## src/rtl/edge_event_logger_pkg.sv

```systemverilog
// Shared types and default sizing for the edge event logger.
// Record layout, top to bottom: {ts, rise, fall, wrap}.
package edge_event_logger_pkg;

  localparam int CH_DEF       = 4;
  localparam int TS_WIDTH_DEF = 16;
  localparam int DEPTH_DEF    = 8;

  typedef enum logic {
    ARM,
    RUN
  } state_t;

  function automatic int rec_width(input int ch, input int ts_width);
    return ts_width + 2 * ch + 1;
  endfunction

  localparam int REC_W = rec_width(CH_DEF, TS_WIDTH_DEF);

  typedef struct packed {
    logic [TS_WIDTH_DEF-1:0] ts;
    logic [CH_DEF-1:0]       rise;
    logic [CH_DEF-1:0]       fall;
    logic                    wrap;
  } record_t;

endpackage

```

## src/rtl/edge_event_logger_fifo.sv

```systemverilog
// Synchronous record FIFO. The head is read from registered storage, and a push
// into a full FIFO is accepted when a pop happens in the same cycle.
module event_fifo #(
  parameter int WIDTH = 8,
  parameter int DEPTH = 8
) (
  input  logic                     clk,
  input  logic                     rst_n,
  input  logic                     push,
  input  logic                     pop,
  input  logic [WIDTH-1:0]         din,
  output logic [WIDTH-1:0]         dout,
  output logic                     full,
  output logic                     empty,
  output logic [$clog2(DEPTH):0]   level
);

  localparam int AW = $clog2(DEPTH);
  localparam int LW = AW + 1;

  logic [WIDTH-1:0] mem [DEPTH];
  logic [AW-1:0]    wr_ptr;
  logic [AW-1:0]    rd_ptr;
  logic             do_push;
  logic             do_pop;

  assign empty   = (level == '0);
  assign full    = (level == LW'(DEPTH));
  assign do_pop  = pop && !empty;
  assign do_push = push && (!full || do_pop);

  // NOTE: storage is deliberately not reset; only pointers and level are, and
  // dout is forced to zero while empty so nothing stale is ever presented.
  always_ff @(posedge clk) begin
    if (do_push) mem[wr_ptr] <= din;
  end

  always_ff @(posedge clk or negedge rst_n) begin
    if (!rst_n) begin
      wr_ptr <= '0;
      rd_ptr <= '0;
      level  <= '0;
    end else begin
      if (do_push) wr_ptr <= wr_ptr + AW'(1);
      if (do_pop)  rd_ptr <= rd_ptr + AW'(1);
      case ({do_push, do_pop})
        2'b10:   level <= level + LW'(1);
        2'b01:   level <= level - LW'(1);
        default: level <= level;
      endcase
    end
  end

  assign dout = empty ? '0 : mem[rd_ptr];

endmodule

```

## src/rtl/edge_event_logger.sv

```systemverilog
// Edge event logger: detects rising/falling edges on CH signals each cycle and
// queues one timestamped record per active cycle for a valid/ready consumer.
module edge_event_logger
  import edge_event_logger_pkg::*;
#(
  parameter int CH       = CH_DEF,
  parameter int TS_WIDTH = TS_WIDTH_DEF,
  parameter int DEPTH    = DEPTH_DEF
) (
  input  logic                     clk,
  input  logic                     rst_n,
  input  logic                     en,
  input  logic [CH-1:0]            sig,
  input  logic                     clr,
  output logic                     out_valid,
  input  logic                     out_ready,
  output logic [TS_WIDTH-1:0]      out_ts,
  output logic [CH-1:0]            out_rise,
  output logic [CH-1:0]            out_fall,
  output logic                     out_wrap,
  output logic [$clog2(DEPTH):0]   level,
  output logic                     ovf,
  output logic [7:0]               drop_cnt
);

  localparam int REC_WIDTH = rec_width(CH, TS_WIDTH);

  typedef struct packed {
    logic [TS_WIDTH-1:0] ts;
    logic [CH-1:0]       rise;
    logic [CH-1:0]       fall;
    logic                wrap;
  } rec_t;

  state_t              state;
  logic [CH-1:0]       prev;
  logic [TS_WIDTH-1:0] ts;
  logic                wrap_pend;
  logic [CH-1:0]       rise;
  logic [CH-1:0]       fall;
  logic                push_req;
  logic                push;
  logic                pop;
  logic                drop;
  logic                wrap_now;
  logic                full;
  logic                empty;
  rec_t                wr_rec;
  rec_t                rd_rec;

  assign rise     = sig & ~prev;
  assign fall     = ~sig & prev;
  assign push_req = (state == RUN) && en && |(rise | fall);
  assign pop      = out_valid && out_ready;
  assign push     = push_req && (!full || pop);
  assign drop     = push_req && full && !pop;

  // The wrap cycle is the one in which ts reads zero again; the zero seen in
  // ARM straight after reset is not a wrap.
  assign wrap_now = (state == RUN) && (ts == '0);

  assign wr_rec = '{ts: ts, rise: rise, fall: fall, wrap: wrap_pend};

  always_ff @(posedge clk or negedge rst_n) begin
    if (!rst_n) begin
      state <= ARM;
      prev  <= '0;
      ts    <= '0;
    end else begin
      // NOTE: non-blocking assignments so every register samples pre-edge values.
      ts   <= ts + TS_WIDTH'(1);
      prev <= sig;
      case (state)
        ARM:     state <= RUN;
        RUN:     state <= RUN;
        default: state <= ARM;
      endcase
    end
  end

  always_ff @(posedge clk or negedge rst_n) begin
    if (!rst_n) begin
      wrap_pend <= 1'b0;
      ovf       <= 1'b0;
      drop_cnt  <= '0;
    end else begin
      if (wrap_now)  wrap_pend <= 1'b1;
      else if (push) wrap_pend <= 1'b0;

      if (clr) begin
        ovf      <= 1'b0;
        drop_cnt <= '0;
      end else if (drop) begin
        ovf <= 1'b1;
        if (drop_cnt != 8'hFF) drop_cnt <= drop_cnt + 8'd1;
      end
    end
  end

  event_fifo #(
    .WIDTH (REC_WIDTH),
    .DEPTH (DEPTH)
  ) u_fifo (
    .clk   (clk),
    .rst_n (rst_n),
    .push  (push),
    .pop   (pop),
    .din   (wr_rec),
    .dout  (rd_rec),
    .full  (full),
    .empty (empty),
    .level (level)
  );

  assign out_valid = !empty;
  assign out_ts    = rd_rec.ts;
  assign out_rise  = rd_rec.rise;
  assign out_fall  = rd_rec.fall;
  assign out_wrap  = rd_rec.wrap;

endmodule

```

## config.mk

```make
export PLATFORM = asap7
export DESIGN_NAME = edge_event_logger
export DESIGN_NICKNAME = d
export VERILOG_FILES = /design/src/rtl/edge_event_logger_pkg.sv /design/src/rtl/edge_event_logger_fifo.sv /design/src/rtl/edge_event_logger.sv
export SDC_FILE = /design/constraint.sdc
export NUM_CORES = 1
export LEC_CHECK = 0
export BUFFER_PORTS_ARGS = -buffer_cell BUFx4_ASAP7_75t_R
export CAP_MARGIN = 30
export CORE_MARGIN = 1
export CORE_UTILIZATION = 25
export CORNER = BC
export CTS_CLUSTER_SIZE = 14
export DETAILED_ROUTE_END_ITERATION = 10
export SETUP_SLACK_MARGIN = 10.0
export SYNTH_ARGS = -nofsm -noshare
export SYNTH_HDL_FRONTEND = slang
export SYNTH_HIERARCHICAL = 1
export SYNTH_MINIMUM_KEEP_SIZE = 0
export SYNTH_SLANG_ARGS = --single-unit
```

## constraint.sdc

```tcl
# times in ps, capacitances in fF
create_clock -name clk -period 400 [get_ports clk]
set_input_delay 80 -clock clk [delete_from_list [all_inputs] [get_ports clk]]
set_output_delay 80 -clock clk [all_outputs]
set_load 1 [all_outputs]
```

==> out/results.tsv, run 1 <==
stage	metric	value	unit
synth	Syn Inst Count	1363	
clock_tree	CTS max path bufs	3	
drt	detailed-route via count	12100	
drt	M4 Routed Length	385	um
timing	TNS Setup	0	ps
setup_path	CP max-delay cell	DFFASRHQNx1	
timing	unrepaired setup endpoints after global routing	no	
synth	post-synthesis compound-gate area fraction	22.9	%
synth	Synth async-reset ratio	17.0	%
power	PD cells	23400	nW/um^2
timing	Max Clock Skew	7.00	ps
synth	XOR/XNOR share of the synthesized area	1.69	%
finish	ant diodes	0	
setup_path	reg2reg path depth	8	
drt	First DRT Iteration DRCs	302	
synth	top cell type's share of synthesized area	34.0	%
synth	Synth Flop Type	DFFHQNx1	
global_route	first-pass GRT wire length	6120	um
clock_tree	hold buffers post-CTS	0	
synth	Synth cell types	39	
finish	Fill cells	2972	
placement	post-DP HPWL	2430	um
timing	post-layout min period	382	ps
timing	Tcrit/Tclk final	95.4	%
setup_path	worst r2r dst	u_fifo/mem[5][10]	
floorplan	io pins	48	
synth	Synth area leaders	DFFHQNx1 34%, AO21x1 9.7%, AND3x1 9.5%	
finish	share of cells above drive strength 1	24.2	%
timing	final setup violating endpoints	0	
drt	DRT Pass-1 Iters	4	
placement	RD Place Congestion	0.546	
synth	adder-cell share of the synthesized area	0.119	%
setup_path	Worst R2R Setup Slack	62	ps
setup_path	CP Cell Sequence	BUFx6f -> AND2x2 -> AO21x1 -> AOI22x1 -> AND3x1 -> BUFx4	
run	max_cap viols	0	
timing	Slew Limit Headroom	50.6	%
power	leakage power	116	nW
run_status	status	completed	
timing	Fmax	2620	MHz
global_route	GR Util All Layers	6.07	%
timing	Final Hold Violating Endpoints	0	
timing	slew at the pin with the worst max-slew slack	158	ps
setup_path	kind of critical path	flip-flop to output pin	
synth	Syn Std Cell Area	172	um^2
min_path	Worst Hold Class	primary input to flip-flop	
finish	post-route core utilization	27.5	%
floorplan	core area	677	um^2
finish	design area	186	um^2
clock_tree	total CTS buffers	21	
synth	post-synthesis simple-gate area fraction	22.0	%
setup_path	critical path data arrival time	302	ps
clock_tree	CTS clk-pin slew, worst paths	10	ps
floorplan	Starting Density	25.3	%
power	Max VDD drop	0.00692	V
finish	fin nets	1410	
global_route	largest net degree at the start of global routing	69	
synth	Seq cells post-synth	241	
floorplan	die area	795	um^2
setup_path	Critical path origin	u_fifo/rd_ptr[0]	
placement	Placement Setup Slack	30.1	ps
clock_tree	worst skew pair latency	67	ps
synth	largest area contributor in the netlist	DFFHQNx1	
setup_path	CP required	320	ps
drt	DR vias/cell	7.36	
synth	top cells by count, synth	200 x DFFHQNx1, 193 x INVx1, 190 x AO21x1	
drt	Final ANT Viol Nets	0	
drt	M3 WL post-DR	1930	um
setup_path	crit path max fanout	68	
synth	sequential-to-total area share from yosys stat	43.0	%
clock_tree	root buf cell	BUFx8	
placement	I/O Buffers	47	
drt	DRT Wirelength	4130	um
clock_tree	CTS H-tree depth	1	
placement	Placed Area	179	um^2
setup_path	r2r startpoint	u_fifo/level[0]	
drt	drt wl/cell	2.51	um
floorplan	row count	96	
timing	Worst Slack Setup Final	18.5	ps
clock_tree	clk sinks	241	
timing	Final Slew Violations	0	
floorplan	Die X	28.2	um
synth	Syn Area/Cell	0.126	um^2
synth	main combinational cell family by area after synthesis	compound AO/OA/AOI/OAI gates	
setup_path	max incr delay on CP	51	ps
drt	DRT M2 WL	1740	um
floorplan	die height	28.2	um
finish	area grow syn2layout	8.57	%
synth	Yosys warnings	33	
drt	Post-route DRC	0	
setup_path	Crit. End Element	output pin	
clock_tree	TritonCTS clock tree	built	
setup_path	CP Launch Type	flip-flop	
global_route	GRT Residual Overflow	0	
setup_path	crit path to	out_ts[3]	
global_route	vias in the first global route	10800	
synth	most common cell in the netlist	DFFHQNx1	
[sequential cells by signal, summed over array words and instances (netlist names)]
register	flops
ovf	1
state	1
u_fifo/wr_ptr	3
u_fifo/level	4
u_fifo/mem	200
drop_cnt	8
ts	16
u_fifo/rd_ptr	3
wrap_pend	1
prev	4
[worst min-delay path by stage]
stage,startpoint,cells past startpoint,to,slack (ps)
finish,sig[2],1,prev[2],19
floorplan,drop_cnt[7],1,drop_cnt[7],40
detailed placement,drop_cnt[7],1,drop_cnt[7],44
CTS,sig[2],1,prev[2],14
global route,sig[2],1,prev[2],15
global placement,drop_cnt[7],1,drop_cnt[7],43
[critical path, delay by kind of cell (launching register included)]
| kind | cells | cell delay [ps] |
|---|---|---|
| AND/OR/NAND/NOR | 2 | 63 |
| flip-flops | 1 | 51 |
| buffers and inverters | 2 | 45 |
| AO/OA/AOI/OAI | 2 | 29 |
[routing by layer]
| layer | track usage, % | up-vias | part of all wire (%) |
|---|---|---|---|
| M7 | 0 | - | 0 |
| M6 | 0 | 0 | 0 |
| M5 | 0.977 | 0 | 1.8 |
| M4 | 1.37 | 64 | 9.3 |
| M3 | 12.0 | 740 | 47 |
| M2 | 15.2 | 6764 | 42 |
| M1 | - | 4561 | - |
[cell type report]
cell class,count,area (um^2),area share (%)
timing repair buffer,75,7.60,4.08
clock buffer,30,6.95,3.73
tie,42,1.84,0.986
sequential,241,73.9,39.6
clock inverter,1,0.321,0.172
inverter,194,8.51,4.57
multi-input combinational,825,80.2,43.1
tap,241,7.03,3.77
[per-stage QoR]
stage | std cells | power [mW] | hold WS, ps
after CTS | 1647 | 4.36 | 14.2
after global routing | 1649 | 4.50 | 15.2
after global placement | 1616 | 3.54 | 43.3
after detailed placement | 1616 | 3.55 | 43.7
after floorplan | 1403 | 3.13 | 39.8
final | 1649 | 4.35 | 18.9
[logic make-up after synthesis]
family,after synthesis
simple gates,420
compound gates,386
buf+inv,295
flops,241
xor+xnor,18
other cells,2
fa+ha+maj,1
[power breakdown]
part	switching (mW)	leakage, nW	internal (mW)
clock network	0.349	6.86	0.475
registers	0.191	36.5	1.36
logic	0.938	72.2	1.04
total	1.48	116	2.88
[repair_timing]
| item | CTS | global route |
|---|---|---|
| setup endpoints to repair | 2 | 16 |
| setup buffers | 0 | 2 |
| cloned | 0 | 0 |
| gates resized for setup | 2 | 0 |
[layout by cell type, fill, tap and decap left out, types with 2 or more instances in the layout]
cell / count
DFFHQNx1: 200
INVx1: 193
AO21x1: 190
AND3x1: 186
AO21x2: 72
AND2x2: 69
NAND2x1: 61
OA211x2: 54
BUFx4: 47
TIEHIx1: 42
DFFASRHQNx1: 41
OR3x1: 35
NOR2x1: 35
AOI21x1: 29
AOI22x1: 25
BUFx3: 22
BUFx16f: 18
XNOR2x2: 14
AND4x1: 12
BUFx2: 9
OAI21x1: 6
OA21x2: 6
BUFx6f: 6
OR2x2: 4
OR4x1: 4
NAND2x2: 4
XOR2x2: 3
BUFx8: 3
AND2x4: 3
OR5x1: 2
OA31x2: 2
No activity file was read; power rests on OpenSTA's default activity.
==> run 2: changes to the inputs <==
--- a/config.mk
+++ b/config.mk
@@ -7,11 +7,14 @@
 export LEC_CHECK = 0
 export BUFFER_PORTS_ARGS = -buffer_cell BUFx4_ASAP7_75t_R
 export CAP_MARGIN = 30
+export CELL_PAD_IN_SITES_DETAIL_PLACEMENT = 0
+export CELL_PAD_IN_SITES_GLOBAL_PLACEMENT = 2
 export CORE_MARGIN = 1
-export CORE_UTILIZATION = 25
+export CORE_UTILIZATION = 41
 export CORNER = BC
 export CTS_CLUSTER_SIZE = 14
 export DETAILED_ROUTE_END_ITERATION = 10
+export PLACE_DENSITY_LB_ADDON = 0.1
 export SETUP_SLACK_MARGIN = 10.0
 export SYNTH_ARGS = -nofsm -noshare
 export SYNTH_HDL_FRONTEND = slang
==> out/results.tsv, run 2 (synthesized netlist as in run 1, its figures left out) <==
stage	metric	value	unit	change
finish	share of cells above drive strength 1	26.0	%	was 24.2%
finish	max reg flops	200		unchanged
placement	Placement Setup Slack	35.4	ps	was 30.1 ps
clock_tree	clk sinks	241		unchanged
setup_path	Crit. End Element	output pin		unchanged
drt	DRT Wirelength	4450	um	was 4130 um
clock_tree	hold buffers post-CTS	0		unchanged
clock_tree	CTS clk-pin slew, worst paths	13	ps	was 10 ps
timing	Worst Slack Setup Final	24.7	ps	was 18.5 ps
min_path	Worst Hold Class	primary input to flip-flop		unchanged
drt	M3 WL post-DR	2180	um	was 1930 um
setup_path	CP required	320	ps	about the same
timing	Fmax	2660	MHz	was 2620 MHz
timing	Tcrit/Tclk final	93.8	%	was 95.4%
drt	DRT Pass-1 Iters	5		was 4
run_status	status	completed		unchanged
setup_path	kind of critical path	flip-flop to output pin		unchanged
run	max_cap viols	0		unchanged
floorplan	io pins	48		unchanged
finish	most common cell after layout, fill and taps aside	DFFHQNx1		unchanged
power	leakage power	116	nW	about the same
finish	top flop regs	u_fifo/mem (200), ts (16), drop_cnt (8)		unchanged
drt	drt wl/cell	2.81	um	was 2.51 um
clock_tree	CTS max path bufs	3		unchanged
finish	Largest Register	u_fifo/mem		unchanged
drt	DRT M2 WL	1910	um	was 1740 um
floorplan	Starting Density	41.5	%	was 25.3%
drt	detailed-route via count	12000		was 12,100
timing	Max Clock Skew	5.88	ps	was 7.00 ps
timing	Final Hold Violating Endpoints	0		unchanged
placement	RD Place Congestion	0.547		was 0.546
power	PD cells	23300	nW/um^2	was 23,400 nW/um^2
clock_tree	TritonCTS clock tree	built		unchanged
floorplan	Die X	22.5	um	was 28.2 um
clock_tree	worst skew pair latency	77	ps	was 67 ps
finish	fin nets	1423		was 1,410
timing	slew at the pin with the worst max-slew slack	115	ps	was 158 ps
clock_tree	total CTS buffers	29		was 21
drt	DR vias/cell	7.61		was 7.36
clock_tree	CTS H-tree depth	1		unchanged
placement	post-DP HPWL	2460	um	was 2430 um
global_route	largest net degree at the start of global routing	153		was 69
setup_path	crit path max fanout	16		was 68
timing	final setup violating endpoints	0		unchanged
clock_tree	root buf cell	BUFx4		was BUFx8
finish	ant diodes	0		unchanged
timing	post-layout min period	375	ps	was 382 ps
setup_path	CP Launch Type	flip-flop		unchanged
power	Max VDD drop	0.00807	V	was 0.00692 V
floorplan	core area	413	um^2	was 677 um^2
setup_path	critical path data arrival time	295	ps	was 302 ps
global_route	GR Util All Layers	10.3	%	was 6.07%
timing	unrepaired setup endpoints after global routing	no		unchanged
floorplan	row count	75		was 96
drt	Post-route DRC	0		unchanged
drt	M4 Routed Length	297	um	was 385 um
finish	area grow syn2layout	7.80	%	was 8.57%
floorplan	die height	22.5	um	was 28.2 um
global_route	first-pass GRT wire length	6440	um	was 6120 um
drt	First DRT Iteration DRCs	253		was 302
timing	TNS Setup	0	ps	unchanged
timing	Slew Limit Headroom	64.2	%	was 50.6%
placement	I/O Buffers	47		unchanged
global_route	GRT Residual Overflow	0		unchanged
drt	Final ANT Viol Nets	0		unchanged
global_route	vias in the first global route	10800		about the same
finish	commonest cells after routing, fill and taps aside	200 x DFFHQNx1, 192 x INVx1, 190 x AO21x1		was 200 x DFFHQNx1, 193 x INVx1, 190 x AO21x1
floorplan	die area	504	um^2	was 795 um^2
timing	Final Slew Violations	0		unchanged
run 2: cell types whose count changed in the layout (fill, tap and decap cells not counted), moves of 3 or more:
cell	delta
NAND2x2	+6
BUFx8	+23
NAND2x1	-6
AND2x2	-5
BUFx4f	+7
BUFx16f	-16
BUFx3	+3
AND2x4	+5
INVx3	+3
BUFx4	+5
run 2: report_power, final:
part           internal, mW  switching, mW
Sequential             1.35          0.192
Combinational          1.09          0.941
Clock                 0.398          0.338
Total                  2.84           1.47
run 2: stage by stage:
| stage | cells | instance area (um^2) | power [mW] | utilization (%) | hold WS (ps) |
|---|---|---|---|---|---|
| final | 1582 | 185 | 4.31 | 44.8 | 9.01 |
| after global routing | 1582 | 185 | 4.46 | 44.8 | 2.74 |
| after CTS | 1578 | 183 | 4.27 | 44.4 | 5.14 |
| after detailed placement | 1525 | 176 | 3.54 | 42.7 | 43.4 |
| after global placement | 1525 | 176 | 3.54 | 42.7 | 43.6 |
| after floorplan | 1403 | 173 | 3.13 | - | 39.8 |
run 2: what timing repair did:
action	CTS	global route
pin swaps	0	4
gates resized for setup	1	13
endpoints found under the setup margin	16	17
setup buffers	3	2
gates cloned	0	2
run 2: final timing paths:
path	to	slack [ps]	from	depth (start not counted)
min in group asynchronous	u_fifo/level[2]	13	rst_n	1
setup / recovery	out_rise[2]	25	u_fifo/rd_ptr[2]	5
setup reg to reg	u_fifo/mem[3][21]	68	u_fifo/level[0]	8
hold / removal	prev[2]	9	sig[2]	1
max in group asynchronous	ts[12]	357	rst_n	1
hold reg to reg	drop_cnt[7]	43	drop_cnt[7]	1
run 2: metal layers:
metal  vias to the layer above  GRT usage (%)  share of wire, %
M3                         535           21.0                49
M6                           0              0                 0
M4                          81           1.87               6.7
M7                           -              0                 0
M5                           0           1.44               1.5
M1                        4599              -                 -
M2                        6826           25.6                43
run 2: cell type report:
class / instances / area [um^2]
tie cells: 42 / 1.84
clock inverters: 3 / 0.219
multi-input cells: 825 / 80.9
fillers: 2173 / 228
repair buffers: 80 / 8.79
well taps: 150 / 4.37
inverters: 194 / 8.53
flip-flops and latches: 241 / 73.9
clock buffers: 47 / 6.53
run 2: critical path, cell delays in order, from the launching register on:
cell and delay [ps]:
DFFASRHQNx1 71, AND2x2 48, BUFx6f 29, AOI22x1 15
AND3x1 22, BUFx4 20
